File: config.mk
export PLATFORM = ihp-sg13g2
export DESIGN_NAME = stepdown_deadtime_seq
export DESIGN_NICKNAME = d
export VERILOG_FILES = /design/src/rtl/stepdown_deadtime_seq.sv
export SDC_FILE = /design/constraint.sdc
export NUM_CORES = 1
export LEC_CHECK = 0
export ABC_AREA = 1
export BUFFER_PORTS_ARGS = -buffer_cell sg13g2_buf_2
export CORE_MARGIN = 20
export CORE_UTILIZATION = 30
export DETAILED_ROUTE_END_ITERATION = 10
export PLACE_DENSITY_LB_ADDON = 0.1
export SLEW_MARGIN = 20
export SYNTH_ARGS = -nofsm -noshare
export SYNTH_HDL_FRONTEND = slang
export SYNTH_SLANG_ARGS = --single-unit
File: constraint.sdc
create_clock -name CELCLK -period 4.8 [get_ports CELCLK]
set_input_delay 0 -clock CELCLK [delete_from_list [all_inputs] [get_ports CELCLK]]
set_output_delay 0 -clock CELCLK [all_outputs]
set_load 0.01 [all_outputs]
File: src/rtl/stepdown_deadtime_seq.sv
// stepdown_deadtime_seq: synchronises delayed PWM and sequences hs/ls gate enables
// through programmable dead times with min on/off enforcement and pulse telemetry.
module stepdown_deadtime_seq #(
  parameter int SYNC_STAGES = 2,
  parameter int CNT_W       = 4,
  parameter int DT_LH       = 3,
  parameter int DT_HL       = 3,
  parameter int MIN_ON      = 2,
  parameter int MIN_OFF     = 2
) (
  input  logic       CELCLK,
  input  logic       CELRST,
  input  logic       CELV,
  input  logic       CELG,
  input  logic       CELSUB,
  input  logic       pwm_dly,
  input  logic       en,
  input  logic       fault,
  output logic       hs_on,
  output logic       ls_on,
  output logic       fault_lat,
  output logic       busy,
  output logic [7:0] pulse_cnt
);
  localparam int CMAX = (1 << CNT_W) - 1;

  if (SYNC_STAGES < 2 || SYNC_STAGES > 3 ||
      DT_LH < 1 || DT_LH > CMAX || DT_HL < 1 || DT_HL > CMAX ||
      MIN_ON < 1 || MIN_ON > CMAX || MIN_OFF < 1 || MIN_OFF > CMAX) begin : g_bad_param
    $error("stepdown_deadtime_seq: parameter outside legal range");
  end

  typedef enum logic [2:0] {S_IDLE, S_DT_LH, S_HS_ON, S_DT_HL, S_LS_ON, S_FAULT} state_t;

  state_t                 state, nxt;
  logic [CNT_W-1:0]       cnt, cnt_n;
  logic [SYNC_STAGES-1:0] sync;
  logic                   pwm_s;
  logic                   unused_ties;

  assign unused_ties = ^{CELV, CELG, CELSUB};
  assign pwm_s = sync[SYNC_STAGES-1];

  always_comb begin
    nxt = state;
    if (fault) nxt = S_FAULT;
    else if (!en) nxt = S_IDLE;
    else begin
      case (state)
        S_IDLE:  nxt = pwm_s ? S_DT_LH : S_DT_HL;
        S_DT_LH: nxt = !pwm_s ? S_DT_HL : cnt == CNT_W'(1) ? S_HS_ON : S_DT_LH;
        S_HS_ON: nxt = (cnt >= CNT_W'(MIN_ON) && !pwm_s) ? S_DT_HL : S_HS_ON;
        S_DT_HL: nxt = pwm_s ? S_DT_LH : cnt == CNT_W'(1) ? S_LS_ON : S_DT_HL;
        S_LS_ON: nxt = (cnt >= CNT_W'(MIN_OFF) && pwm_s) ? S_DT_LH : S_LS_ON;
        S_FAULT: nxt = S_FAULT;
        default: nxt = S_IDLE;
      endcase
    end
  end

  // dead-time states count down from their load value; on-states count up and saturate at their minimum
  always_comb begin
    cnt_n = (nxt != state) ? (nxt == S_DT_LH ? CNT_W'(DT_LH) : nxt == S_DT_HL ? CNT_W'(DT_HL) : CNT_W'(1))
          : (state == S_DT_LH || state == S_DT_HL) ? cnt - CNT_W'(1)
          : state == S_HS_ON ? cnt + CNT_W'(cnt < CNT_W'(MIN_ON))
          : state == S_LS_ON ? cnt + CNT_W'(cnt < CNT_W'(MIN_OFF))
          : cnt;
  end

  always_ff @(posedge CELCLK or posedge CELRST) begin
    if (CELRST) begin
      sync      <= '0;
      state     <= S_IDLE;
      cnt       <= '0;
      hs_on     <= 1'b0;
      ls_on     <= 1'b0;
      fault_lat <= 1'b0;
      busy      <= 1'b0;
      pulse_cnt <= '0;
    end else begin
      sync      <= {sync[SYNC_STAGES-2:0], pwm_dly};
      state     <= nxt;
      cnt       <= cnt_n;
      hs_on     <= nxt == S_HS_ON;
      ls_on     <= nxt == S_LS_ON;
      fault_lat <= nxt == S_FAULT;
      busy      <= nxt != S_IDLE && nxt != S_FAULT;
      pulse_cnt <= pulse_cnt + 8'(nxt == S_HS_ON && state != S_HS_ON);
    end
  end
endmodule

==> impl_results.md, run 1 <==
- Drt initial violations: 17
- Top FF cell, synth: dfrbpq_1
- Drt drc: 0
- Synthesized area: between 1500 and 2000 um2
- Initial antenna violation count: 0
- Crit-path max FO: 5
- Die height: about 120 um
- Routed vias: just under 800
- DRT Pass-1 Iters: 3
- I/O Buffers: 16
- GP Congestion: 0.492
- Routed WL: ~3.0 mm
- Beginning of the worst hold path: en
- Nets: 152
- Crit path required time: a little under 5000 ps
- Post-Syn Instances: 118
- Final setup violation count: 0
- Metal3 routed WL: 1.32 mm
- CTS tree: built
- Status: complete, no violations
- Hold Slack: roughly 43 ps
- Largest net degree at the start of global routing: 9
- Crit path DAT: 1940 ps
- Placement Rows: 20
- Worst setup SP type: register
- Core area: 5990 um2
- Routed Antenna Nets: 0
- Vias per cell: 5.31
- First-pass GRT wire length: between 5 and 6 mm
- Avg Cell Area, Syn: between 15 and 20 um2
- Max-fanout violation count: 0
- Total gr overflow: 0
- Die area: 14400 um2
- Setup ws final: between 2000 and 3000 ps
- Crit Path Category: reg -> reg
- Final-report hold violation count: 0
- Die width: about 120 um
- Synth cell types: 20
- H-tree depth: 2
- Max cap viols: 0
- Synth area leaders: dfrbpq_1 54%, nand2_1 7.2%, xnor2_1 6.1%, a21oi_1 4.7%, inv_1 4.6%
- CTS Root Cell: buf_4
- Sink Count: 21
- CP startpoint: state[1]$_DFF_PP0_
- Metal4 WL: ~19 um
- Cell taking the most area after synthesis: dfrbpq_1
- Post-CTS Setup Inserts: 0
- Area share of the largest cell type after synthesis: 53.8%
- Fillers: just over 400
- Slew Limit Fails: 0
- Share of cells above drive strength 1: between 20% and 30%
- Register area share after synthesis: a little over half
- Yosys warns: 1
- Clock Latency Late Sink: roughly 190 ps
- TNS Setup: 0 ps
- Worst flop-to-flop path startpoint: state[1]$_DFF_PP0_
- Post-Syn Nets: 126
- Io pins: 20
- Commonest cells post-synth: 21 x dfrbpq_1, 19 x nand2_1, 16 x inv_1, 10 x a21oi_1, 9 x nor2_1
- Tap cells: 0
- Num CTS Buffers: 5
- Clock buffer depth: 2
- Static leakage: 244 nW
- RSZ-0062 raised after global routing: no
- Place WS: ~2900 ps
- Post-DP HPWL: approximately 2.4 mm
- Worst relative slew slack: 89.5%
- Post-DR wirelength/cell: approximately 21 um
- Crit path capture type: register
- Hold Path Class: in -> reg
- Fmax: around 540 MHz
- Clock slew at reported path FFs: approximately 50 ps
- Pwr Density: ~200 nW/um2
- Worst Clk Skew: 4.29 ps
- Tot Pwr: roughly 0.44 mW
- Period utilisation layout: between 30% and 40%
- Flops & latches, synth: 21
- Starting density of the core: between 30% and 40%
- Wire length on Metal2: roughly 1.7 mm
- Maximum vdd ir drop: 0.699 mV
- Count leader, synth: dfrbpq_1
- Synth-to-layout area growth: 13.9%
- Min cycle time layout: 1870 ps
- Slew @ Worst Pin: around 260 ps
- GR Util All Layers: 3.27%
- Flop2flop setup slack: a little under 3000 ps
- Vias in the first global route: ~860
- N_diodes: 0
[final timing paths]
check | cells past startpoint | endpoint
setup / recovery | 10 | pulse_cnt[6]$_DFF_PP0_
hold / removal | 3 | busy$_DFF_PP0_
setup reg to reg | 10 | pulse_cnt[6]$_DFF_PP0_
hold reg to reg | 0 | sync[1]$_DFF_PP0_
max in group asynchronous | 3 | ls_on$_DFF_PP0_
min in group asynchronous | 2 | busy$_DFF_PP0_
[worst max-delay path, stage by stage (launching register included)]
cell	delay, ps
dfrbpq_1	220
inv_1	80
nor3_1	230
a21oi_1	80
nand2_1	70
nand3_1	180
nor3_2	190
nand4_1	250
nor3_2	220
nand3_1	140
nor2b_1	100
[cells by family (layout without fill, tap and decap cells)]
group	count (synthesis)	after routing	synth area share (%)
and+or+nand+nor	53	53	24.0
DFF	21	21	53.8
buffers and inverters	18	45	6.08
AOI/OAI and AO/OA	15	15	7.69
xor gates and xnor gates	11	11	8.36
[layout make-up]
| type | instances | area (um2) | share of cell area [%] |
|---|---|---|---|
| Clock buffer | 5 | 72.6 | 3.34 |
| Timing Repair Buffer | 19 | 176 | 8.09 |
| Sequential cell | 21 | 1030 | 47.3 |
| Clock inverter | 3 | 16.3 | 0.751 |
| Multi-Input combinational cell | 79 | 766 | 35.2 |
| Inverter | 18 | 116 | 5.34 |
[registers in the layout, indices dropped and copies added (netlist names)]
signal,flops
ls_on,1
state,3
pulse_cnt,8
cnt,4
hs_on,1
fault_lat,1
sync,2
busy,1
[power by group]
group          switching, mW  internal (mW)
Sequential            0.0140          0.264
Combinational         0.0432         0.0332
Clock                 0.0408         0.0403
Total                 0.0980          0.338
[cell usage in the layout (no fill, tap or decap), drive strengths merged]
cell,instances
nand4,2
nand2b,1
o21ai,2
buf,23
nand2,20
nor3,6
nand3b,1
nor2,12
dlygate4sd3,1
inv,21
nor2b,3
a21oi,10
xnor2,8
xor2,3
a21o,3
dfrbpq,21
nand3,8
[stage by stage]
stage	util [%]	cell area (um2)	cells
4_1_cts	36.3	2180	145
6_report	36.3	2180	145
3_3_place_gp	34.6	2070	136
5_1_grt	36.3	2180	145
2_1_floorplan	-	1910	118
3_5_place_dp	34.6	2070	136
[per-layer routing]
metal	global-route usage, %	part of all wire [%]
Metal4	0	0.63
Metal5	0	0
Metal2	8.20	56
Metal3	5.24	44
[timing repair]
action / in CTS / in global routing
hold buffers: 1 / 0
gates resized for setup: 0 / 0
hold endpoints to repair: 1 / 0
(Power assumes the default switching activity.)
==> inputs of run 2 (changes only) <==
- clock period: 4.8 -> 1.8 ns (I/O delays scaled with it)
==> run 2 against run 1 <==
Sequential power grew to 2.7 times the previous value. First-iteration DRC count is 12% lower. Sequential share of layout area is 2.0 points lower. Critical endpoint is now pulse_cnt[7]$_DFF_PP0_. Hold slack worse by 6.3 ps.
==> impl_results.md, run 2 (synthesis gave the netlist of run 1 again) <==
- Initial antenna violation count: 0 (unchanged)
- Drt drc: 0 (unchanged)
- DRT Pass-1 Iters: 3 (unchanged)
- Slew Limit Fails: 0 (unchanged)
- Clock Latency Late Sink: 190 ps (about the same)
- First-pass GRT wire length: 5.19 mm (was 5.05 mm)
- Clock slew at reported path FFs: 50 ps (about the same)
- Share of cells above drive strength 1: 19.7% (was 20.0%)
- Post-DP HPWL: 2.45 mm (was 2.36 mm)
- Routed vias: 827 (was 770)
- RSZ-0062 raised after global routing: yes (was no)
- Crit-path max FO: 4 (was 5)
- CTS tree: built (unchanged)
- Util after Layout: 37.9% (was 36.3%)
- Worst Clk Skew: 3.14 ps (was 4.29 ps)
- Die height: 120 um (unchanged)
- Hold Path Depth: 3 (unchanged)
- Vias per cell: 5.27 (was 5.31)
- Post-DR wirelength/cell: 19.8 um (was 20.8 um)
- Maximum vdd ir drop: 2.95 mV (was 0.699 mV)
- Commonest non-fill, non-tap cell in the layout: dfrbpq_1 (unchanged)
- Crit Path Category: reg -> reg (unchanged)
- Crit path DAT: 1690 ps (was 1940 ps)
- Vias in the first global route: 888 (was 855)
- Fmax: 618 MHz (was 536 MHz)
- Starting density of the core: 31.9% (unchanged)
- Largest net degree at the start of global routing: 9 (unchanged)
- Worst setup SP type: register (unchanged)
- Io pins: 20 (unchanged)
- Worst flop-to-flop path startpoint: cnt[1]$_DFFE_PP0P_ (was state[1]$_DFF_PP0_)
- Min cycle time layout: 1620 ps (was 1870 ps)
- R2R depth: 12 (was 10)
- Routed WL: 3.10 mm (was 3.02 mm)
- Num CTS Buffers: 5 (unchanged)
- Total gr overflow: 0 (unchanged)
- Placement Rows: 20 (unchanged)
- Hold Path Class: in -> reg (unchanged)
- GR Util All Layers: 3.34% (was 3.27%)
- Die area: 14400 um2 (unchanged)
- Routed Antenna Nets: 0 (unchanged)
- Nets: 164 (was 152)
- Largest register FFs: 8 (unchanged)
- Static leakage: 239 nW (was 244 nW)
- CP startpoint: cnt[1]$_DFFE_PP0P_ (was state[1]$_DFF_PP0_)
- Tot Pwr: 1.19 mW (was 0.436 mW)
- Crit path required time: 1870 ps (was 4880 ps)
- Pwr Density: 522 nW/um2 (was 201 nW/um2)
- N_diodes: 0 (unchanged)
- GP Congestion: 0.493 (was 0.492)
- Most frequent cells in the layout: 21 x dfrbpq_1, 19 x nand2_1, 19 x inv_1 (unchanged)
- Beginning of the worst hold path: en (unchanged)
- Status: complete, no violations (unchanged)
- Crit path capture type: register (unchanged)
- Final setup violation count: 0 (unchanged)
- Largest reg by FF count: pulse_cnt (unchanged)
- H-tree depth: 2 (unchanged)
- Worst relative slew slack: 90.4% (was 89.5%)
- Max-fanout violation count: 0 (unchanged)
- I/O Buffers: 16 (unchanged)
- Synth-to-layout area growth: 18.9% (was 13.9%)
- Sink Count: 21 (unchanged)
- Clock buffer depth: 2 (unchanged)
- Period utilisation layout: 90.0% (was 38.9%)
- Tap cells: 0 (unchanged)
- Core area: 5990 um2 (unchanged)
- Die width: 120 um (unchanged)
- Final-report hold violation count: 0 (unchanged)
- Slew @ Worst Pin: 240 ps (was 263 ps)
- Max cap viols: 0 (unchanged)
- CTS Root Cell: buf_4 (unchanged)
- Regs by FF count: pulse_cnt: 8 flops, cnt: 4 flops, state: 3 flops (unchanged)
- Drt initial violations: 15 (was 17)
- Flop2flop setup slack: 180 ps (was 2930 ps)
run 2: final timing paths:
kind / end
worst max-delay path: pulse_cnt[7]$_DFF_PP0_
worst min-delay path: busy$_DFF_PP0_
worst max register to register: pulse_cnt[7]$_DFF_PP0_
worst min register to register: sync[1]$_DFF_PP0_
max in group asynchronous: ls_on$_DFF_PP0_
min in group asynchronous: pulse_cnt[2]$_DFF_PP0_
run 2: area by class of cell:
| cell class | count | area, um2 |
|---|---|---|
| fillers | 398 | 3720 |
| inverters | 18 | 116 |
| clock inverters | 3 | 16.3 |
| repair buffers | 31 | 265 |
| clock buffers | 5 | 72.6 |
| multi-input cells | 79 | 773 |
| flip-flops and latches | 21 | 1030 |
run 2: per-layer routing:
layer	global-route usage (%)	vias up	wire [um]
Metal5	0	-	0
Metal4	0	0	2
Metal3	5.44	2	1370
Metal2	8.27	356	1730
Metal1	-	469	-
run 2: repair_timing:
item | in CTS | in global routing
hold buffers | 1 | 0
endpoints found under the hold margin | 1 | 0
gates resized for setup | 0 | 1
setup buffers | 0 | 6
setup endpoints to repair | 0 | 4
run 2: power by group:
group	internal [mW]	switching (mW)
Combinational	0.103	0.123
Sequential	0.705	0.0376
Clock	0.107	0.109
Total	0.916	0.270
run 2: critical path: stages, from the launching register on:
cell and delay [ps]:
dfrbpq_1 200, nor2_2 70, nand3_1 140, inv_1 100
a21oi_1 90, nor2_2 50, nand3_1 120, nor3_2 130
nand4_1 170, nor3_2 180, buf_2 120, nand4_1 80
nand2_1 50
run 2: metrics by stage:
step           hold WS (ps)  cell area (um2)  setup WS, ps  cells  setup TNS (ps)
2_1_floorplan          32.2             1910           246    118               0
5_1_grt                43.5             2270         -17.7    157           -17.7
6_report               37.1             2270           181    157               0
3_5_place_dp           91.0             2110           146    142               0
3_3_place_gp           93.6             2110           162    142               0
4_1_cts                33.6             2220           122    151               0
==> inputs of run 3 (changes only) <==
- CTS_BUF_LIST: not set -> sg13g2_buf_8
==> run 3 against run 2 <==
Final area grew 1.7%. Routed wire length down 0.77%. Setup slack improved by 2.4 ps. Critical path depth is the same. Clock power rose by 54%. Via count decreased by 0.60%. Largest power group unchanged. Count of clock-buffer cells in the layout stayed put. Cell count fell by 0.64%. Die area stayed put. Sequential cell count unchanged. First-iteration DRC count grew 6.7%. Combinational power decreased by 3%.
==> impl_results.md, run 3 (synthesis gave the netlist of run 1 again) <==
- Status: complete, no violations (unchanged)
- Io pins: 20 (unchanged)
- Largest register FFs: 8 (unchanged)
- Routed WL: 3.08 mm (was 3.10 mm)
- Synth-to-layout area growth: 20.9% (was 18.9%)
- GR Util All Layers: 3.32% (was 3.34%)
- Vias in the first global route: 888 (unchanged)
- Hold Path Class: in -> reg (unchanged)
- Largest net degree at the start of global routing: 9 (unchanged)
- Fin cells: 156 (was 157)
- Die width: 120 um (unchanged)
- I/O Buffers: 16 (unchanged)
- Initial antenna violation count: 0 (unchanged)
- Crit path required time: 1820 ps (was 1870 ps)
- Slew Limit Fails: 0 (unchanged)
- Period utilisation layout: 89.8% (was 90.0%)
- Min cycle time layout: 1620 ps (about the same)
- Nets: 163 (was 164)
- Largest reg by FF count: pulse_cnt (unchanged)
- Slew @ Worst Pin: 233 ps (was 240 ps)
- Setup ws final: 183 ps (was 181 ps)
- Max cap viols: 0 (unchanged)
- Clock buffer depth: 2 (unchanged)
- Final-report hold violation count: 0 (unchanged)
- Final setup violation count: 0 (unchanged)
- Util after Layout: 38.6% (was 37.9%)
- Max stage delay on crit path: 190 ps (was 200 ps)
- TNS Setup: 0 ps (unchanged)
- N_diodes: 0 (unchanged)
- Fmax: 619 MHz (was 618 MHz)
- Total gr overflow: 0 (unchanged)
- Starting density of the core: 31.9% (unchanged)
- Static leakage: 238 nW (was 239 nW)
- Pwr Density: 562 nW/um2 (was 522 nW/um2)
- Die height: 120 um (unchanged)
- Placement Rows: 20 (unchanged)
- Top cell family by delay on the critical path: simple AND/OR/NAND/NOR gates (unchanged)
- Maximum vdd ir drop: 3.66 mV (was 2.95 mV)
- Most frequent cells in the layout: 21 x dfrbpq_1, 19 x nand2_1, 19 x inv_1 (unchanged)
- Crit path capture type: register (unchanged)
- CTS Root Cell: buf_8 (was buf_4)
- Slowest stage cell, crit path: dfrbpq_1 (unchanged)
- H-tree depth: 2 (unchanged)
- Worst Clk Skew: 0.830 ps (was 3.14 ps)
- Crit path DAT: 1640 ps (was 1690 ps)
- Routed vias: 822 (was 827)
- Drt drc: 0 (unchanged)
- Worst setup SP type: register (unchanged)
- Crit-path max FO: 4 (unchanged)
- Drt initial violations: 16 (was 15)
- First-pass GRT wire length: 5.16 mm (was 5.19 mm)
- Vias per cell: 5.27 (about the same)
- Worst relative slew slack: 90.7% (was 90.4%)
- Sink Count: 21 (unchanged)
- Post-DR wirelength/cell: 19.7 um (was 19.8 um)
- Clock Latency Late Sink: 140 ps (was 190 ps)
- Share of cells above drive strength 1: 19.9% (was 19.7%)
- Place WS: 146 ps (unchanged)
- Cell Chain, Critical Path: nor2_2 -> nand3_1 -> inv_1 -> a21oi_1 -> nor2_2 -> nand3_1 -> nor3_2 -> nand4_1 -> nor3_2 -> buf_2 -> nand4_1 -> nand2_1 (unchanged)
- Commonest non-fill, non-tap cell in the layout: dfrbpq_1 (unchanged)
- Core area: 5990 um2 (unchanged)
- Die area: 14400 um2 (unchanged)
- Routed Antenna Nets: 0 (unchanged)
- Max-fanout violation count: 0 (unchanged)
- Clock slew at reported path FFs: 30 ps (was 50 ps)
- Crit Path Category: reg -> reg (unchanged)
- Post-DP HPWL: 2.45 mm (unchanged)
- Placed Instances: 142 (unchanged)
- GP Congestion: 0.493 (unchanged)
- Regs by FF count: pulse_cnt: 8 flops, cnt: 4 flops, state: 3 flops (unchanged)
- CTS tree: built (unchanged)
- Hold Slack: 90.4 ps (was 37.1 ps)
- Num CTS Buffers: 5 (unchanged)
- Worst path bufs/invs: 2 (unchanged)
- Tap cells: 0 (unchanged)
- DRT Pass-1 Iters: 4 (was 3)
-- run 3: changes by cell type in the layout (fill, tap and decap cells not counted) --
cell,delta
buf_1,-1
buf_4,-5
buf_8,+5
-- run 3: timing repair --
action                     CTS  global route
gates resized for setup      0             1
hold buffers                 1             0
hold endpoints to repair     1             0
setup buffers                0             5
setup endpoints to repair    0             3
-- run 3: routing by layer --
| metal | wire length (um) | track usage (%) | up-vias | share of wire, % |
|---|---|---|---|---|
| Metal4 | 0 | 0 | 0 | 0 |
| Metal5 | 0 | 0 | - | 0 |
| Metal1 | - | - | 468 | - |
| Metal2 | 1720 | 8.10 | 354 | 56 |
| Metal3 | 1360 | 5.50 | 0 | 44 |
-- run 3: path summary, 6_finish.rpt --
check / startpoint / end / slack (ps) / cells after the start
setup / recovery: cnt[1]$_DFFE_PP0P_ / pulse_cnt[7]$_DFF_PP0_ / 180 / 12
hold / removal: en / busy$_DFF_PP0_ / 90 / 3
setup reg to reg: cnt[1]$_DFFE_PP0P_ / pulse_cnt[7]$_DFF_PP0_ / 180 / 12
hold reg to reg: sync[0]$_DFF_PP0_ / sync[1]$_DFF_PP0_ / 190 / 0
max in group asynchronous: CELRST / cnt[0]$_DFFE_PP0P_ / 1190 / 4
min in group asynchronous: CELRST / pulse_cnt[2]$_DFF_PP0_ / 150 / 2
-- run 3: power breakdown --
part | switching, mW | internal (mW)
Clock | 0.123 | 0.210
Combinational | 0.121 | 0.0998
Sequential | 0.0377 | 0.708
-- run 3: stage by stage --
stage | cell area, um2 | power (mW)
2_1_floorplan | 1910 | 0.885
3_3_place_gp | 2110 | 0.962
3_5_place_dp | 2110 | 0.963
4_1_cts | 2260 | 1.30
5_1_grt | 2310 | 1.36
6_report | 2310 | 1.30
-- run 3: final cells by class --
cell class / count / area [um2]
Fill cell: 394 / 3680
Sequential cell: 21 / 1030
Multi-Input combinational cell: 79 / 773
Timing Repair Buffer: 30 / 258
Clock buffer: 5 / 118
Inverter: 18 / 116
Clock inverter: 3 / 16.3
-- run 3: worst min-delay path: stages --
cell,delay [ps]
buf_2,80
o21ai_1,60
a21oi_1,60
